`src/rtl/grf_pkg.sv`:
```
// Shared definitions for the general-purpose register file (gen_reg_file).
package grf_pkg;

    localparam int DATA_W   = 32;
    localparam int ADDR_W   = 5;
    localparam int NUM_REGS = 2 ** ADDR_W;

    typedef logic [ADDR_W-1:0] reg_addr_t;
    typedef logic [DATA_W-1:0] reg_data_t;

    // Register $0 is hardwired to zero
    localparam reg_addr_t ZERO_REG = 5'd0;

endpackage

```
`src/rtl/grf_read_port.sv`:
```
// Combinational read port for gen_reg_file: zero-register handling and,
// when GRF_BYPASS_EN is defined, same-cycle write-to-read forwarding.
module grf_read_port #(
    parameter int DATA_W = grf_pkg::DATA_W,
    parameter int ADDR_W = grf_pkg::ADDR_W
) (
    input  logic [DATA_W-1:0] regs [2**ADDR_W],
    input  logic [ADDR_W-1:0] ra,
`ifdef GRF_BYPASS_EN
    input  logic              reset,
    input  logic              regwrite,
    input  logic [ADDR_W-1:0] wa,
    input  logic [DATA_W-1:0] wd,
`endif
    output logic [DATA_W-1:0] rd
);
    import grf_pkg::*;

    // Select read data: $0 reads zero, forwarded write data wins over storage
    always_comb begin
        rd = regs[ra];
        if (ra == ADDR_W'(ZERO_REG)) begin
            rd = '0;
        end
`ifdef GRF_BYPASS_EN
        else if (!reset && regwrite && (wa == ra)) begin
            rd = wd;
        end
`endif
    end

endmodule

```
`src/rtl/gen_reg_file.sv`:
```
// General-purpose register file: 2**ADDR_W x DATA_W, two combinational
// read ports, one clocked write port, $0 hardwired to zero.
// Optional macro GRF_BYPASS_EN enables write-to-read forwarding.
module gen_reg_file #(
    parameter int DATA_W = grf_pkg::DATA_W,
    parameter int ADDR_W = grf_pkg::ADDR_W
) (
    input  logic              Clock,
    input  logic              Reset,
    input  logic              RegWrite,
    input  logic [ADDR_W-1:0] RA1,
    input  logic [ADDR_W-1:0] RA2,
    input  logic [ADDR_W-1:0] WA,
    input  logic [DATA_W-1:0] WD,
    output logic [DATA_W-1:0] RD1,
    output logic [DATA_W-1:0] RD2
);
    import grf_pkg::*;

    localparam int unsigned NREGS = 2 ** ADDR_W;

    logic [DATA_W-1:0] regs [NREGS];

    // Synchronous clear has priority over the write port; writes to $0 dropped
    always_ff @(posedge Clock) begin
        if (Reset) begin
            for (int unsigned i = 0; i < NREGS; i++) begin
                regs[i] <= '0;
            end
        end else if (RegWrite && (WA != ADDR_W'(ZERO_REG))) begin
            regs[WA] <= WD;
        end
    end

    grf_read_port #(
        .DATA_W (DATA_W),
        .ADDR_W (ADDR_W)
    ) u_rp1 (
        .regs     (regs),
        .ra       (RA1),
`ifdef GRF_BYPASS_EN
        .reset    (Reset),
        .regwrite (RegWrite),
        .wa       (WA),
        .wd       (WD),
`endif
        .rd       (RD1)
    );

    grf_read_port #(
        .DATA_W (DATA_W),
        .ADDR_W (ADDR_W)
    ) u_rp2 (
        .regs     (regs),
        .ra       (RA2),
`ifdef GRF_BYPASS_EN
        .reset    (Reset),
        .regwrite (RegWrite),
        .wa       (WA),
        .wd       (WD),
`endif
        .rd       (RD2)
    );

endmodule

```
`config.mk`:
```
export PLATFORM = asap7
export DESIGN_NAME = gen_reg_file
export DESIGN_NICKNAME = d
export VERILOG_FILES = /design/src/rtl/grf_pkg.sv /design/src/rtl/grf_read_port.sv /design/src/rtl/gen_reg_file.sv
export SDC_FILE = /design/constraint.sdc
export NUM_CORES = 2
export LEC_CHECK = 0
export BUFFER_PORTS_ARGS = -buffer_cell BUFx2_ASAP7_75t_R
export CORE_ASPECT_RATIO = 0.7
export CORE_MARGIN = 1
export CORE_UTILIZATION = 52
export CORNER = BC
export DETAILED_ROUTE_END_ITERATION = 10
export PLACE_DENSITY = 0.78
export SLEW_MARGIN = 20
export SYNTH_ARGS = -nofsm -noshare
export SYNTH_HDL_FRONTEND = slang
export SYNTH_SLANG_ARGS = --single-unit
```
`constraint.sdc`:
```
# times in ps, capacitances in fF
create_clock -name Clock -period 300 [get_ports Clock]
set_input_delay 60 -clock Clock [delete_from_list [all_inputs] [get_ports Clock]]
set_output_delay 60 -clock Clock [all_outputs]
set_load 5 [all_outputs]
```
==> results.py <==
metrics = {
    "status": {
        "outcome": "finished with violations",
        "violations": "negative setup slack",
    },
    "critical_path": {
        "setup.worst_path.end": "RD1[26]",
        "r2r_setup_slack_ps": 186,
        "path_class": "primary input to output port",
        "arrival_ps": 264,
        "cp_common_cell": "BUFx12f",
        "cp_cell_sequence": "BUFx12f -> BUFx10 -> BUFx12f -> NAND2x1 -> OA211x2 -> OR3x1 -> AO221x1 -> OA31x2 -> BUFx6f",
        "worstSetupEndpointType": "output port",
        "path_buf_inv": 4,
        "crit_path_top_delay_cell": "OA211x2",
        "startpoint": "RA1[0]",
        "rr_worst_depth": 4,
        "required_ps": 240,
        "path_delay_family": "compound AO/OA/AOI/OAI gates",
        "worst_r2r_startpoint": "regs[37]",
        "critPathLaunchType": "primary input",
        "crit_path_max_incr_delay_ps": 28,
        "crit_cells": 9,
        "r2r-end": "regs[37]",
        "crit_fanout": 19,
    },
    "logic_synthesis": {
        "synth.distinct_cells": 28,
        "ys_seq_area_share_pct": 33.4,
        "ys_warn_count": 1,
        "synth_ff_type": "DFFHQNx1",
        "synth_comb_area_leader": "compound AO/OA/AOI/OAI gates",
        "synthCells": 7027,
        "async_flop_share_pct": 0,
        "synth-compound-area-share_pct": 35.8,
        "syn_nets": 7077,
        "ys_ff_latch": 992,
        "avgSynthCellArea_um2": 0.123,
        "synth_fa_ha_area_share_pct": 0,
        "yosys.area_share.simple_pct": 20.8,
        "yosys.area_share.xor_xnor_pct": 0,
        "syn-cell-area_um2": 865,
    },
    "worst_hold_path": {
        "hold_path_class": "primary input to flop",
        "holdPathStages": 2,
    },
    "routing": {
        "routedWlPerCell_um": 3.61,
        "wl_m2_mm": 8.11,
        "routed-wl-m4_mm": 5.29,
        "ant_nets": 0,
        "drt_iter0_drc": 2673,
        "viasPerCell": 9.97,
        "m3_wirelength_mm": 12.3,
        "num_vias": 73934,
        "routed_wl_mm": 26.8,
        "dr.pass1.iters": 5,
        "drc": 0,
    },
    "sta": {
        "period_needed_ps": 324,
        "setup-tns-final_ps": -858,
        "worst_slack_ps": -24.3,
        "rsz0062_at_grt": "yes",
        "fin_crit_sh_pct": 108,
        "setup_viol": 64,
        "hold_ws_ps": 35.7,
        "finClkSkew_ps": 0,
        "worstMarginPinSlew_ps": 141,
        "slew_violations": 0,
        "slew-limit-headroom_pct": 55.9,
        "finalHoldViolations": 0,
        "fmax_mhz": 3080,
    },
    "clocking": {
        "clk_latency_ps": 75,
        "cts.clk_slew.worst_paths_ps": 15,
        "cts_tree": "built",
        "ctsRootBufferMaster": "BUFx16f",
        "clkSinkCount": 992,
        "htreeDepth": 2,
        "clockBufferDepth": 3,
        "cts_inserted_buffers": 47,
    },
    "cells_and_area": {
        "largest_register": "regs",
        "post-route-util_pct": 56.9,
        "n_fill_cell": 7523,
        "area_delta_synth_final_pct": 8.94,
        "stdcell_area_um2": 942,
        "fin_nets": 7116,
        "n_antenna_cell": 0,
        "drive_above_1_share_pct": 42.3,
        "largest_register_ffs": 992,
        "largestRegisters": "regs x992",
        "multiInputGateArea_um2": 492,
        "final_cells": 7418,
        "seq_area_um2": 289,
    },
    "power": {
        "switchingPower_mw": 3.06,
        "p_seq_share_pct": 43.8,
        "clkPwrFrac_pct": 37.3,
        "total_power_mw": 11.7,
        "p_sw_share_pct": 26.1,
        "power_frac_comb_pct": 18.9,
        "p_int_mw": 8.64,
        "max-vdd-ir-drop_uv": 13800,
        "power.leakage_nw": 677,
        "power-per-cell-area_mw_per_mm2": 12400,
    },
    "placed_design": {
        "portBuffers": 113,
        "dp_slack_ps": -33.1,
        "post-place-cells": 7122,
        "place_area_um2": 878,
        "place.gp.congestion": 0.610,
        "dp_hpwl_mm": 17.1,
    },
    "global_routing": {
        "grt_max_degree": 91,
        "grt_first_pass_wirelength_mm": 37.7,
        "grt_pass1_vias": 61428,
        "grtUsageTotal_pct": 16.4,
        "overflow": 0,
    },
    "floorplan": {
        "ios": 114,
        "core_mm2": 0.00166,
        "die_h_um": 36.1,
        "dieArea_mm2": 0.00183,
        "fp.dieW_um": 50.7,
        "rows": 126,
        "start_util_pct": 52.2,
    },
    "job": {
        "drv_cap": 0,
    },
}
-- synthesized netlist by cell type, types with 7 or more instances --
cell type / number / area share, %
AND3x1: 112 / 1.1
OA33x2: 32 / 0.54
AO21x1: 626 / 6.3
AOI221x1: 84 / 2.0
OA21x2: 9 / 0.11
BUFx2: 748 / 6.3
NAND2x2: 7 / 0.12
DFFHQNx1: 992 / 33
NOR2x1: 81 / 0.82
OA211x2: 1699 / 23
OR3x1: 262 / 2.6
BUFx6f: 11 / 0.19
NAND2x1: 1379 / 14
INVx1: 471 / 2.4
AND2x2: 201 / 2.0
BUFx4f: 12 / 0.16
AO221x1: 115 / 1.9
BUFx3: 78 / 0.79
OAI21x1: 20 / 0.27
OA31x2: 58 / 1.5
-- cells in the final DEF, fill, tap and decap left out, types with 4 or more instances in the layout --
cell type | synthesis | final
BUFx2 | 748 | 51
OA21x2 | 9 | 9
DFFHQNx1 | 992 | 989
INVx1 | 471 | 465
BUFx24 | 0 | 47
BUFx4f | 12 | 37
INVx3 | 0 | 14
BUFx3 | 78 | 403
OA22x2 | 6 | 6
NOR2x1 | 81 | 81
NAND2x2 | 7 | 22
AND3x1 | 112 | 102
AO31x2 | 6 | 6
OR3x1 | 262 | 262
AO221x1 | 115 | 114
BUFx16f | 0 | 7
AND2x2 | 201 | 194
OA33x2 | 32 | 32
OA31x2 | 58 | 58
AOI221x1 | 84 | 84
OR4x2 | 0 | 4
AO21x2 | 0 | 10
AO21x1 | 626 | 616
BUFx12f | 2 | 76
OR2x2 | 5 | 5
AND2x4 | 1 | 8
BUFx6f | 11 | 272
OA211x2 | 1699 | 1699
BUFx12 | 0 | 10
AND3x2 | 0 | 9
OAI21x1 | 20 | 20
BUFx4 | 0 | 7
NAND2x1 | 1379 | 1364
-- repair_timing --
action | in CTS | in global routing
gates cloned | 21 | 18
pin swaps | 221 | 116
hold buffers | 0 | 0
setup buffers | 98 | 76
endpoints found under the setup margin | 64 | 64
gates resized for setup | 319 | 137
-- metal layers --
layer  part of all wire [%]  GRT usage [%]  up-vias
M7                    0.015         0.0181        -
M6                     0.10         0.0769        4
M5                      3.8           3.65       26
M4                       20           5.31      768
M3                       46           31.8     8327
M2                       30           39.3    39637
M1                        -              -    25172
-- worst min path at each step --
stage / startpoint / endpoint / slack (ps)
global placement: regs[937] / regs[937] / 56
detailed placement: regs[696] / regs[696] / 56
floorplan: regs[672] / regs[672] / 55
finish: WD[5] / regs[37] / 36
global route: WD[5] / regs[37] / 31
CTS: WD[7] / regs[135] / 24
-- kinds of logic (layout without fill, tap and decap cells) --
| kind of cell | after synthesis | in the layout |
|---|---|---|
| flip-flops | 992 | 992 |
| buffers and inverters | 1325 | 1399 |
| AO/OA/AOI/OAI | 2658 | 2658 |
| AND/OR/NAND/NOR | 2052 | 2053 |
-- cell type report --
cell class	count	share of cell area [%]
sequential	992	30.7
tap	316	0.978
inverter	474	2.24
multi-input combinational	4711	52.2
clock buffer	75	2.69
timing repair buffer	840	11.1
clock inverter	10	0.108
-- worst reg2reg max path, stage delays in order (launching register included) --
cell      delay [ps]
DFFHQNx1          46
BUFx3             20
BUFx3             13
NAND2x1            8
OA211x2           21
-- power by group through the flow --
stage	Combinational, mW	Clock, mW	Sequential (mW)
4_1_cts	2.10	4.33	5.14
5_1_grt	2.26	4.47	5.13
3_3_place_gp	1.94	0	5.31
3_5_place_dp	1.95	0	5.31
6_report	2.21	4.36	5.13
2_1_floorplan	1.54	0	5.30
No activity file was read; power rests on OpenSTA's default activity.
